$ cat src/rtl/path_pkg.sv
// Shared definitions for the path replay block: direction codes, FSM
// encoding and the direction-to-step helper.
package path_pkg;

    localparam logic [1:0] DIR_N = 2'd0;
    localparam logic [1:0] DIR_E = 2'd1;
    localparam logic [1:0] DIR_S = 2'd2;
    localparam logic [1:0] DIR_W = 2'd3;

    typedef enum logic [2:0] {
        IDLE     = 3'd0,
        FETCH    = 3'd1,
        PRESENT  = 3'd2,
        COMPLETE = 3'd3,
        WAIT_LOW = 3'd4
    } state_t;

    typedef struct packed {
        logic signed [1:0] dx;
        logic signed [1:0] dy;
    } step_t;

    // Unit step for a direction code; north decreases y.
    function automatic step_t dir_step(input logic [1:0] dir);
        step_t s;
        s.dx = 2'sd0;
        s.dy = 2'sd0;
        case (dir)
            DIR_N:   s.dy = -2'sd1;
            DIR_E:   s.dx = 2'sd1;
            DIR_S:   s.dy = 2'sd1;
            default: s.dx = -2'sd1;
        endcase
        return s;
    endfunction

endpackage

$ cat src/rtl/path_list_ram.sv
// Move list storage: one write port, one synchronous read port.
// Ports:
//   CLK      clock
//   we       write enable
//   wr_addr  write address
//   wr_data  direction code to store
//   rd_addr  read address, sampled on CLK
//   rd_data  registered read data (one cycle latency)
module path_list_ram #(
    parameter int unsigned DEPTH = 256,
    parameter int unsigned AW    = 8
) (
    input  logic          CLK,
    input  logic          we,
    input  logic [AW-1:0] wr_addr,
    input  logic [1:0]    wr_data,
    input  logic [AW-1:0] rd_addr,
    output logic [1:0]    rd_data
);

    logic [1:0] mem [DEPTH];

    // Contents are intentionally not reset.
    always_ff @(posedge CLK) begin
        if (we) begin
            mem[wr_addr] <= wr_data;
        end
        rd_data <= mem[rd_addr];
    end

endmodule

$ cat src/rtl/path_player.sv
// Captures the solver's move list (pushed goal-first) and replays it
// start-to-goal as (x, y, dir) beats over a valid/ready handshake.
// Optional feature macro: BOUNDS_CHK_EN (adds sticky bounds_err and
// saturates coordinates at the maze edge instead of wrapping).
// Ports:
//   CLK, RST       clock, asynchronous active-high reset
//   init_list      synchronous clear of list, overflow and replay
//   list_push      append dir_in (only while IDLE)
//   dir_in         direction code being pushed
//   en_read        level request to replay the list
//   out_ready      downstream accepts the current beat
//   out_valid      beat valid
//   out_x, out_y   position after the move
//   out_dir        direction of the move
//   complete_read  one-cycle pulse when replay finishes
//   count          number of stored entries
//   bounds_err     (BOUNDS_CHK_EN only) sticky edge violation
//   overflow       sticky: a push was dropped on a full list
module path_player
    import path_pkg::*;
#(
    parameter int unsigned DEPTH   = 256,
    parameter int unsigned AW      = 8,
    parameter int unsigned COORD_W = 4,
    parameter int unsigned START_X = 0,
    parameter int unsigned START_Y = 0
) (
    input  logic               CLK,
    input  logic               RST,
    input  logic               init_list,
    input  logic               list_push,
    input  logic [1:0]         dir_in,
    input  logic               en_read,
    input  logic               out_ready,
    output logic               out_valid,
    output logic [COORD_W-1:0] out_x,
    output logic [COORD_W-1:0] out_y,
    output logic [1:0]         out_dir,
    output logic               complete_read,
    output logic [AW:0]        count,
`ifdef BOUNDS_CHK_EN
    output logic               bounds_err,
`endif
    output logic               overflow
);

    localparam int unsigned CW = AW + 1;

    state_t             state, state_d;
    logic [AW-1:0]      idx, idx_d;
    logic [AW:0]        count_d;
    logic               overflow_d;
    logic               out_valid_d;
    logic [COORD_W-1:0] out_x_d, out_y_d;
    logic [1:0]         out_dir_d;
    logic               complete_read_d;
    logic               we;
    logic [1:0]         rd_data;
    step_t              st;
    logic [COORD_W-1:0] nx, ny;
`ifdef BOUNDS_CHK_EN
    logic               oob;
    logic               bounds_err_d;
`endif

    // Read address follows the next index so data is ready during FETCH.
    path_list_ram #(
        .DEPTH (DEPTH),
        .AW    (AW)
    ) u_ram (
        .CLK     (CLK),
        .we      (we),
        .wr_addr (count[AW-1:0]),
        .wr_data (dir_in),
        .rd_addr (idx_d),
        .rd_data (rd_data)
    );

    // Position after applying the fetched move to the current position.
    always_comb begin
        st = dir_step(rd_data);
        nx = out_x + COORD_W'(st.dx);
        ny = out_y + COORD_W'(st.dy);
`ifdef BOUNDS_CHK_EN
        oob = 1'b0;
        if ((st.dx == -2'sd1 && out_x == '0) || (st.dx == 2'sd1 && out_x == '1)) begin
            nx  = out_x;
            oob = 1'b1;
        end
        if ((st.dy == -2'sd1 && out_y == '0) || (st.dy == 2'sd1 && out_y == '1)) begin
            ny  = out_y;
            oob = 1'b1;
        end
`endif
    end

    // Next-state and next-output logic.
    always_comb begin
        state_d    = state;
        idx_d      = idx;
        count_d    = count;
        overflow_d = overflow;
        out_x_d    = out_x;
        out_y_d    = out_y;
        out_dir_d  = out_dir;
        we         = 1'b0;
`ifdef BOUNDS_CHK_EN
        bounds_err_d = bounds_err;
`endif

        case (state)
            IDLE: begin
                if (list_push) begin
                    if (count < CW'(DEPTH)) begin
                        we      = 1'b1;
                        count_d = count + CW'(1);
                    end else begin
                        overflow_d = 1'b1;
                    end
                end
                if (en_read) begin
                    out_x_d = COORD_W'(START_X);
                    out_y_d = COORD_W'(START_Y);
`ifdef BOUNDS_CHK_EN
                    bounds_err_d = 1'b0;
`endif
                    if (count == '0) begin
                        state_d = COMPLETE;
                    end else begin
                        idx_d   = AW'(count - CW'(1));
                        state_d = FETCH;
                    end
                end
            end
            FETCH: begin
                if (!en_read) begin
                    state_d = IDLE;
                end else begin
                    // Position update happens once, on entry to PRESENT.
                    out_x_d   = nx;
                    out_y_d   = ny;
                    out_dir_d = rd_data;
`ifdef BOUNDS_CHK_EN
                    if (oob) begin
                        bounds_err_d = 1'b1;
                    end
`endif
                    state_d = PRESENT;
                end
            end
            PRESENT: begin
                if (!en_read) begin
                    state_d = IDLE;
                end else if (out_ready) begin
                    if (idx == '0) begin
                        state_d = COMPLETE;
                    end else begin
                        idx_d   = idx - AW'(1);
                        state_d = FETCH;
                    end
                end
            end
            COMPLETE: state_d = WAIT_LOW;
            WAIT_LOW: begin
                if (!en_read) begin
                    state_d = IDLE;
                end
            end
            default: state_d = IDLE;
        endcase

        if (init_list) begin
            state_d    = IDLE;
            count_d    = '0;
            overflow_d = 1'b0;
            we         = 1'b0;
        end

        out_valid_d     = (state_d == PRESENT);
        complete_read_d = (state_d == COMPLETE);
    end

    // State and registered outputs.
    always_ff @(posedge CLK or posedge RST) begin
        if (RST) begin
            state         <= IDLE;
            idx           <= '0;
            count         <= '0;
            overflow      <= 1'b0;
            out_valid     <= 1'b0;
            out_x         <= COORD_W'(START_X);
            out_y         <= COORD_W'(START_Y);
            out_dir       <= 2'd0;
            complete_read <= 1'b0;
`ifdef BOUNDS_CHK_EN
            bounds_err    <= 1'b0;
`endif
        end else begin
            state         <= state_d;
            idx           <= idx_d;
            count         <= count_d;
            overflow      <= overflow_d;
            out_valid     <= out_valid_d;
            out_x         <= out_x_d;
            out_y         <= out_y_d;
            out_dir       <= out_dir_d;
            complete_read <= complete_read_d;
`ifdef BOUNDS_CHK_EN
            bounds_err    <= bounds_err_d;
`endif
        end
    end

endmodule

$ cat config.mk
export PLATFORM = ihp-sg13g2
export DESIGN_NAME = path_player
export DESIGN_NICKNAME = d
export VERILOG_FILES = /design/src/rtl/path_pkg.sv /design/src/rtl/path_list_ram.sv /design/src/rtl/path_player.sv
export SDC_FILE = /design/constraint.sdc
export NUM_CORES = 1
export LEC_CHECK = 0
export ABC_AREA = 1
export ABC_CLOCK_PERIOD_IN_PS = 2500
export BUFFER_PORTS_ARGS = -buffer_cell sg13g2_buf_1
export CAP_MARGIN = 25
export CORE_UTILIZATION = 60
export DETAILED_ROUTE_END_ITERATION = 12
export PLACE_DENSITY = 0.82
export SYNTH_ARGS = -nofsm -noshare
export SYNTH_HDL_FRONTEND = slang
export SYNTH_SLANG_ARGS = --single-unit
$ cat constraint.sdc
create_clock -name CLK -period 2.5 [get_ports CLK]
set_input_delay 0 -clock CLK [delete_from_list [all_inputs] [get_ports CLK]]
set_output_delay 0 -clock CLK [all_outputs]
set_load 0.05 [all_outputs]
==> impl_metrics.prom, run 1 <==
# TYPE chip_impl_metric gauge
chip_impl_metric{name="cp.required",unit="ps"} 2710
chip_impl_metric{name="postSynthRegisterBits",unit=""} 547
chip_impl_metric{name="cts_made_buffers",unit=""} 86
chip_impl_metric{name="drive_gt1_share",unit="%"} 5.63
chip_impl_info{name="startpoint",value="en_read"} 1
chip_impl_info{name="crit-reg2reg-launch",value="idx[2]"} 1
chip_impl_metric{name="global_route.overflow_total",unit=""} 0
chip_impl_metric{name="drv.max_cap_violation_count",unit=""} 0
chip_impl_metric{name="timing.fmax",unit="GHz"} 0.413
chip_impl_info{name="synth_most_common_cell",value="nand2_1"} 1
chip_impl_metric{name="worstSkewPairLatency",unit="ps"} 340
chip_impl_metric{name="final.setup.tns",unit="ps"} 0
chip_impl_metric{name="metal3_wirelength",unit="mm"} 50.2
chip_impl_metric{name="reg2regPathDepth",unit=""} 17
chip_impl_metric{name="postPlaceCellArea",unit="sq mm"} 0.0562
chip_impl_metric{name="rows",unit=""} 77
chip_impl_metric{name="well_tap_count",unit=""} 0
chip_impl_metric{name="fin_skew",unit="ps"} 10.6
chip_impl_info{name="path_type_of_the_worst_setup_path",value="primary input to register"} 1
chip_impl_metric{name="placement.setup.worst_slack",unit="ps"} 69.1
chip_impl_metric{name="number_of_h_tree_branching_levels",unit=""} 4
chip_impl_metric{name="nNetsFinal",unit=""} 4204
chip_impl_info{name="endpoint_kind_of_the_worst_setup_timing_path",value="register"} 1
chip_impl_metric{name="fill_cells",unit=""} 3918
chip_impl_metric{name="x_dimension_of_the_die",unit="um"} 330
chip_impl_metric{name="design.die.area",unit="sq mm"} 0.109
chip_impl_metric{name="detail_route.drc_violations",unit=""} 0
chip_impl_metric{name="grt_start_max_net_pins",unit=""} 17
chip_impl_metric{name="antenna_cells_inserted",unit=""} 0
chip_impl_info{name="critical_path.startpoint_type",value="primary input"} 1
chip_impl_metric{name="critical_path_peak_fanout",unit=""} 8
chip_impl_metric{name="gpl.final_weighted_congestion",unit=""} 0.496
chip_impl_info{name="crit_top_cell",value="nand3_1"} 1
chip_impl_metric{name="first_global_vias",unit=""} 24500
chip_impl_metric{name="postRouteAntennaNets",unit=""} 0
chip_impl_info{name="hold_end",value="u_ram.mem[231][1]"} 1
chip_impl_metric{name="grt_pass1_wl",unit="mm"} 173
chip_impl_metric{name="detail_route.wirelength.metal2",unit="mm"} 57.1
chip_impl_metric{name="synth_seq_area_share",unit="%"} 51.4
chip_impl_info{name="clock-root-buffer",value="buf_16"} 1
chip_impl_info{name="synth_area_leaders",value="dfrbpq_1 51%, nand2_1 12%, o21ai_1 9.4%"} 1
chip_impl_metric{name="tightest_slew",unit="ps"} 781
chip_impl_metric{name="route.vias.total",unit=""} 25900
chip_impl_info{name="cp_cell_sequence",value="dlygate4sd3_1 > buf_1 > nand2_2 > inv_1 > nand3_1 > nor2_2 > nand2_1 > nand2_2 > nor2_1 > nor2b_1 > nand2_2 > buf_1 > buf_1 > nand3_1 > nand3_1 > nand3_1 > nand3_1 > nand3_1 > nand3_1 > nand2_1"} 1
chip_impl_metric{name="place.detailed.hpwl",unit="mm"} 85.5
chip_impl_metric{name="grt_antenna_before_repair",unit=""} 0
chip_impl_metric{name="post_layout_instance_area",unit="sq mm"} 0.0610
chip_impl_metric{name="pwr_density_cell",unit="mW/mm^2"} 484
chip_impl_info{name="worst_hold_path_type",value="primary input to register"} 1
chip_impl_metric{name="cts.sink_count",unit=""} 547
chip_impl_info{name="ranking_of_synthesized_cells_by_instance_count",value="870 x nand2_1, 547 x dfrbpq_1, 539 x o21ai_1"} 1
chip_impl_info{name="yosysTopAreaCell",value="dfrbpq_1"} 1
chip_impl_metric{name="peak_supply_drop",unit="V"} 0.00986
chip_impl_metric{name="finalSetupViolations",unit=""} 0
chip_impl_metric{name="finalHoldWorstSlack",unit="ps"} 131
chip_impl_metric{name="core_region_area",unit="sq mm"} 0.0856
chip_impl_info{name="cts_tree",value="built"} 1
chip_impl_metric{name="cts-root-to-sink-buffers",unit=""} 3
chip_impl_info{name="worst_r2r_endpoint",value="u_ram.rd_data[1]"} 1
chip_impl_metric{name="drv_fanout",unit=""} 1
chip_impl_metric{name="design_power_total",unit="mW"} 29.5
chip_impl_metric{name="power.leakage",unit="nW"} 1900
chip_impl_metric{name="timing.max_slew.rel_slack",unit="%"} 68.9
chip_impl_metric{name="top_level_ports",unit=""} 30
chip_impl_metric{name="totalWireLength",unit="mm"} 116
chip_impl_metric{name="regToRegSetupSlack",unit="ps"} 130
chip_impl_metric{name="finalHoldViolations",unit=""} 0
chip_impl_metric{name="netlist.area_leader.share",unit="%"} 51.4
chip_impl_info{name="min_from",value="dir_in[1]"} 1
chip_impl_metric{name="cp_slowest_stage_delay",unit="ps"} 360
chip_impl_metric{name="mappedNetlistArea",unit="sq mm"} 0.0521
chip_impl_metric{name="firstDrtPassIters",unit=""} 5
chip_impl_metric{name="clk_pin_slew",unit="ps"} 20
chip_impl_metric{name="buffer_ports.inserted",unit=""} 29
chip_impl_metric{name="final_period_util",unit="%"} 96.8
chip_impl_metric{name="pins_over_slew_limit",unit=""} 0
chip_impl_metric{name="initial_core_util",unit="%"} 60.8
chip_impl_info{name="rsz_0062_raised_after_global_routing",value="true"} 1
chip_impl_metric{name="syn_inst",unit=""} 3418
chip_impl_metric{name="critPathArrivalTime",unit="ps"} 2630
chip_impl_metric{name="die_height",unit="um"} 330
chip_impl_metric{name="route.detailed.wl_per_inst",unit="um"} 27.5
chip_impl_info{name="synth_ff_type",value="dfrbpq_1"} 1
chip_impl_metric{name="hold_path_depth",unit=""} 3
chip_impl_info{name="critical-path-slowest-cell",value="dlygate4sd3_1"} 1
chip_impl_metric{name="dr.first_iter.drc_count",unit=""} 2087
chip_impl_metric{name="areaGrowthSynthToFinish",unit="%"} 17.0
chip_impl_metric{name="synth-warning-count",unit=""} 1
chip_impl_metric{name="setup_ws",unit="ps"} 78.9
chip_impl_metric{name="synth_cell_types",unit=""} 31
chip_impl_metric{name="period_minus_slack",unit="ps"} 2420
chip_impl_info{name="run_status",value="complete, but fails checks"} 1
chip_impl_info{name="violations",value="fanout limit"} 1
chip_impl_metric{name="syn_avg_cell_area",unit="sq um"} 15.2
chip_impl_metric{name="metal4RoutedLength",unit="mm"} 8.18
chip_impl_metric{name="drt-vias-per-instance",unit=""} 6.16
chip_impl_metric{name="total_grt_usage",unit="%"} 13.6
-- how the worst max path moves through the flow --
stage	cells after the start	slack [ps]	to
final	20	80	u_ram.rd_data[1]
after global routing	24	-70	u_ram.rd_data[1]
after CTS	19	20	u_ram.rd_data[0]
after detailed placement	18	70	u_ram.rd_data[0]
after global placement	16	100	u_ram.rd_data[1]
after floorplan	26	470	u_ram.rd_data[0]
-- critical path: cells and delay by family --
family / cells / cell delay [ps]
simple gates: 15 / 1630
buf+inv: 5 / 1000
-- where the power goes --
part,switching [mW],internal (mW)
registers,0.116,12.2
logic,5.69,3.07
clock network,2.74,5.68
-- layout make-up --
type	count	area (sq um)	area share, %
flip-flops and latches	547	26800	44.0
inverters	77	441	0.723
tie cells	514	3730	6.12
repair buffers	448	3770	6.18
multi-input cells	2522	21800	35.7
clock buffers	98	4450	7.29
-- layout by cell type (no fill, tap or decap), types with 73 or more instances in the layout --
cell      count
buf_1       349
buf_16       98
dfrbpq_1    547
inv_1        73
nand2_1     866
nand2b_1    303
nand3_1     522
nand3b_1    102
o21ai_1     539
tiehi       514
-- cells by family after synthesis --
kind of cell,Yosys count,synth area share [%]
AO/OA/AOI/OAI,574,10.0
XOR/XNOR,11,0.307
buffers and inverters,348,6.82
flip-flops,547,51.4
multiplexers,1,0.0348
other,1,0.0139
AND/OR/NAND/NOR,1936,31.4
-- routing by layer --
layer	vias to the layer above	GRT usage, %	share of wire, %
Metal1	12800	-	-
Metal2	11900	33.4	49
Metal3	1161	21.6	43
Metal4	15	0.710	7.1
Metal5	-	0	0.096
-- timing repair --
item                                    in CTS  in global routing
hold buffers                                 6                  0
pin swaps                                    0                 13
hold endpoints to repair                    14                  0
resized for setup                            1                 36
cloned                                       0                  0
setup buffers                                0                 10
endpoints found under the setup margin       1                 96
-- registers in the layout, summed over array words and instances (netlist names) --
name           count
complete_read      1
count              9
u_ram.mem        512
out_x              4
out_valid          1
out_y              4
state              3
u_ram.rd_data      2
overflow           1
idx                8
out_dir            2
-- through the flow --
step,cells,util [%]
after floorplan,3931,-
after global placement,4093,65.6
after detailed placement,4093,65.6
after CTS,4197,70.9
after global routing,4206,71.2
final,4206,71.2
(Power assumes the default switching activity.)
==> run 2, diff against run 1 <==
--- a/config.mk
+++ b/config.mk
@@ -9,6 +9,7 @@
 export ABC_CLOCK_PERIOD_IN_PS = 2500
 export BUFFER_PORTS_ARGS = -buffer_cell sg13g2_buf_1
 export CAP_MARGIN = 25
+export CORE_ASPECT_RATIO = 2
 export CORE_UTILIZATION = 60
 export DETAILED_ROUTE_END_ITERATION = 12
 export PLACE_DENSITY = 0.82
==> run 2 against run 1 <==
The flow still finishes with violations (fanout limit). Worst setup slack better by 62 ps. Combinational power up 3.5%. Register-to-register slack better by 40 ps. Critical path depth up 4. Wire length up 1.7%. Power up 0.98%. Core utilization up 0.26 points. Sequential share of layout area down 0.15 points. Global-route usage up 0.35 points. Die area up 1.2%. Critical endpoint is now u_ram.rd_data[0]. Non-clock buffer count up 11.
==> impl_metrics.prom, run 2 (synthesis gave the netlist of run 1 again) <==
# TYPE chip_impl_metric gauge
chip_impl_metric{name="dr.first_iter.drc_count",unit=""} 2450
chip_impl_metric{name="finalSetupViolations",unit=""} 0
chip_impl_metric{name="grt_pass1_wl",unit="mm"} 177
chip_impl_info{name="top_regs",value="u_ram.mem: 512 flops, count: 9 flops, idx: 8 flops"} 1
chip_impl_metric{name="gpl.final_weighted_congestion",unit=""} 0.492
chip_impl_info{name="rsz_0062_raised_after_global_routing",value="false"} 1
chip_impl_metric{name="worstSkewPairLatency",unit="ps"} 330
chip_impl_metric{name="first_global_vias",unit=""} 24500
chip_impl_metric{name="placement.setup.worst_slack",unit="ps"} -458
chip_impl_metric{name="power_report.internal_total",unit="mW"} 21.1
chip_impl_metric{name="number_of_h_tree_branching_levels",unit=""} 4
chip_impl_metric{name="largest_register_ff_count",unit=""} 512
chip_impl_metric{name="final.setup.tns",unit="ps"} 0
chip_impl_metric{name="total_grt_usage",unit="%"} 14.0
chip_impl_info{name="top_register",value="u_ram.mem"} 1
chip_impl_metric{name="power_frac_seq",unit="%"} 41.2
chip_impl_metric{name="pwr-share-comb",unit="%"} 30.5
chip_impl_metric{name="drv_fanout",unit=""} 1
chip_impl_metric{name="initial_core_util",unit="%"} 60.8
chip_impl_metric{name="clk_pin_slew",unit="ps"} 20
chip_impl_metric{name="detail_route.drc_violations",unit=""} 0
chip_impl_metric{name="clock_power_share",unit="%"} 28.3
chip_impl_metric{name="drive_gt1_share",unit="%"} 6.28
chip_impl_metric{name="place.detailed.hpwl",unit="mm"} 87.4
chip_impl_metric{name="drt-vias-per-instance",unit=""} 6.31
chip_impl_info{name="final_cell_mix",value="868 x nand2_1, 546 x dfrbpq_1, 539 x o21ai_1, 522 x nand3_1, 514 x tiehi"} 1
chip_impl_metric{name="postRouteAntennaNets",unit=""} 0
chip_impl_metric{name="grt_antenna_before_repair",unit=""} 0
chip_impl_info{name="cts_tree",value="built"} 1
chip_impl_metric{name="pins_over_slew_limit",unit=""} 0
chip_impl_metric{name="nNetsFinal",unit=""} 4215
chip_impl_metric{name="well_tap_count",unit=""} 0
chip_impl_metric{name="timing.max_slew.rel_slack",unit="%"} 64.2
chip_impl_metric{name="design_power_total",unit="mW"} 29.8
chip_impl_metric{name="setup_ws",unit="ps"} 141
chip_impl_info{name="violations",value="fanout limit"} 1
chip_impl_metric{name="x_dimension_of_the_die",unit="um"} 243
chip_impl_metric{name="rows",unit=""} 109
chip_impl_metric{name="cts_made_buffers",unit=""} 86
chip_impl_metric{name="critical_path_peak_fanout",unit=""} 8
chip_impl_metric{name="p_switching",unit="mW"} 8.70
chip_impl_metric{name="global_route.overflow_total",unit=""} 0
chip_impl_metric{name="critPathArrivalTime",unit="ps"} 2570
chip_impl_metric{name="totalWireLength",unit="mm"} 118
chip_impl_metric{name="route.vias.total",unit=""} 26600
chip_impl_metric{name="design.die.area",unit="sq mm"} 0.110
chip_impl_info{name="min_from",value="out_ready"} 1
chip_impl_metric{name="timing.fmax",unit="GHz"} 0.424
chip_impl_info{name="run_status",value="complete, but fails checks"} 1
chip_impl_metric{name="core_region_area",unit="sq mm"} 0.0856
chip_impl_metric{name="drv.max_cap_violation_count",unit=""} 0
chip_impl_info{name="startpoint",value="en_read"} 1
chip_impl_metric{name="detail_route.wirelength.metal2",unit="mm"} 60.9
chip_impl_info{name="endpoint_kind_of_the_worst_setup_timing_path",value="register"} 1
chip_impl_info{name="top_metal_layer_carrying_routed_signals",value="Metal5"} 1
chip_impl_info{name="path_type_of_the_worst_setup_path",value="primary input to register"} 1
chip_impl_info{name="crit-reg2reg-launch",value="idx[0]"} 1
chip_impl_metric{name="top_level_ports",unit=""} 30
chip_impl_metric{name="buffer_ports.inserted",unit=""} 29
chip_impl_metric{name="period_minus_slack",unit="ps"} 2360
chip_impl_info{name="clock-root-buffer",value="buf_16"} 1
chip_impl_metric{name="pwr_density_cell",unit="mW/mm^2"} 487
chip_impl_metric{name="antenna_cells_inserted",unit=""} 0
chip_impl_metric{name="die_height",unit="um"} 452
chip_impl_metric{name="tightest_slew",unit="ps"} 899
chip_impl_metric{name="final_period_util",unit="%"} 94.4
chip_impl_metric{name="cts.sink_count",unit=""} 547
chip_impl_metric{name="power.leakage",unit="nW"} 1900
chip_impl_metric{name="areaGrowthSynthToFinish",unit="%"} 17.4
chip_impl_metric{name="cp.required",unit="ps"} 2710
chip_impl_metric{name="fin_skew",unit="ps"} 6.13
chip_impl_metric{name="grt_start_max_net_pins",unit=""} 17
chip_impl_metric{name="peak_supply_drop",unit="V"} 0.0251
chip_impl_metric{name="metal3_wirelength",unit="mm"} 43.2
chip_impl_info{name="most_common_cell_after_layout_fill_and_taps_aside",value="nand2_1"} 1
chip_impl_info{name="critical_path.startpoint_type",value="primary input"} 1
chip_impl_metric{name="core_utilization_of_the_finished_layout",unit="%"} 71.4
chip_impl_metric{name="cts-root-to-sink-buffers",unit=""} 3
chip_impl_metric{name="switching_power_as_a_share_of_total_power",unit="%"} 29.2
chip_impl_metric{name="finalHoldViolations",unit=""} 0
chip_impl_info{name="worst_hold_path_type",value="primary input to register"} 1
chip_impl_metric{name="firstDrtPassIters",unit=""} 5
chip_impl_metric{name="metal4RoutedLength",unit="mm"} 13.4
chip_impl_metric{name="route.detailed.wl_per_inst",unit="um"} 27.9
[run 2: cell count changes in the layout (fill, tap and decap cells not counted), sizes merged]
cell	before	now
buf	540	551
[run 2: final timing paths]
path	cells after the start	to	slack, ps
worst min-delay path	6	out_valid	90
worst min register to register	2	u_ram.mem[69][0]	280
min in group asynchronous	3	out_x[0]	300
worst max-delay path	24	u_ram.rd_data[0]	140
max in group asynchronous	6	count[5]	1470
worst max register to register	21	u_ram.rd_data[0]	170
[run 2: metrics by stage]
step	area [sq um]	instances	hold WS, ps
detailed placement	56400	4103	198
global placement	56300	4099	191
floorplan	55800	3931	115
CTS	61000	4210	21.3
finish	61200	4217	86.8
global route	61200	4217	67.1
[run 2: what timing repair did]
item | 4_1_cts | 5_1_grt
resized for setup | 6 | 57
endpoints found under the setup margin | 2 | 2
pin swaps | 4 | 15
endpoints found under the hold margin | 13 | 0
setup buffers | 4 | 7
hold buffers | 6 | 0
[run 2: critical path, cell delays in order]
cell and delay (ps):
dlygate4sd3_1 350, buf_1 140, nand2_2 90, inv_1 80
nand3_1 120, buf_1 120, nor3_2 100, nor3_1 80
nor2b_2 70, nand2_2 100, buf_8 110, buf_8 100
buf_8 90, buf_8 80, buf_4 90, nand2b_1 50
nand3_1 70, nand3_1 60, nand3_1 90, nand3_1 80
nand3_1 230, nand3_1 80, nand3_1 90, nand2_1 60
[run 2: layer usage]
metal	vias up	GRT usage [%]
Metal5	-	0
Metal4	12	2.13
Metal3	1562	18.2
Metal2	12200	37.7
Metal1	12900	-
[run 2: layout make-up]
cell class                      instances  area [sq um]
Sequential cell                       547         26800
Timing Repair Buffer                  459          3980
Multi-Input combinational cell       2522         21800
Clock buffer                           98          4450
Tie cell                              514          3730
Fill cell                            3898         24500
Inverter                               77           441
[run 2: power by group through the flow]
stage / Combinational, mW / Clock (mW) / Sequential (mW)
after floorplan: 6.28 / 0 / 12.4
after global placement: 8.51 / 0 / 12.4
after detailed placement: 8.61 / 0 / 12.4
after CTS: 8.76 / 8.40 / 12.3
after global routing: 9.91 / 8.70 / 12.3
final: 9.08 / 8.41 / 12.3
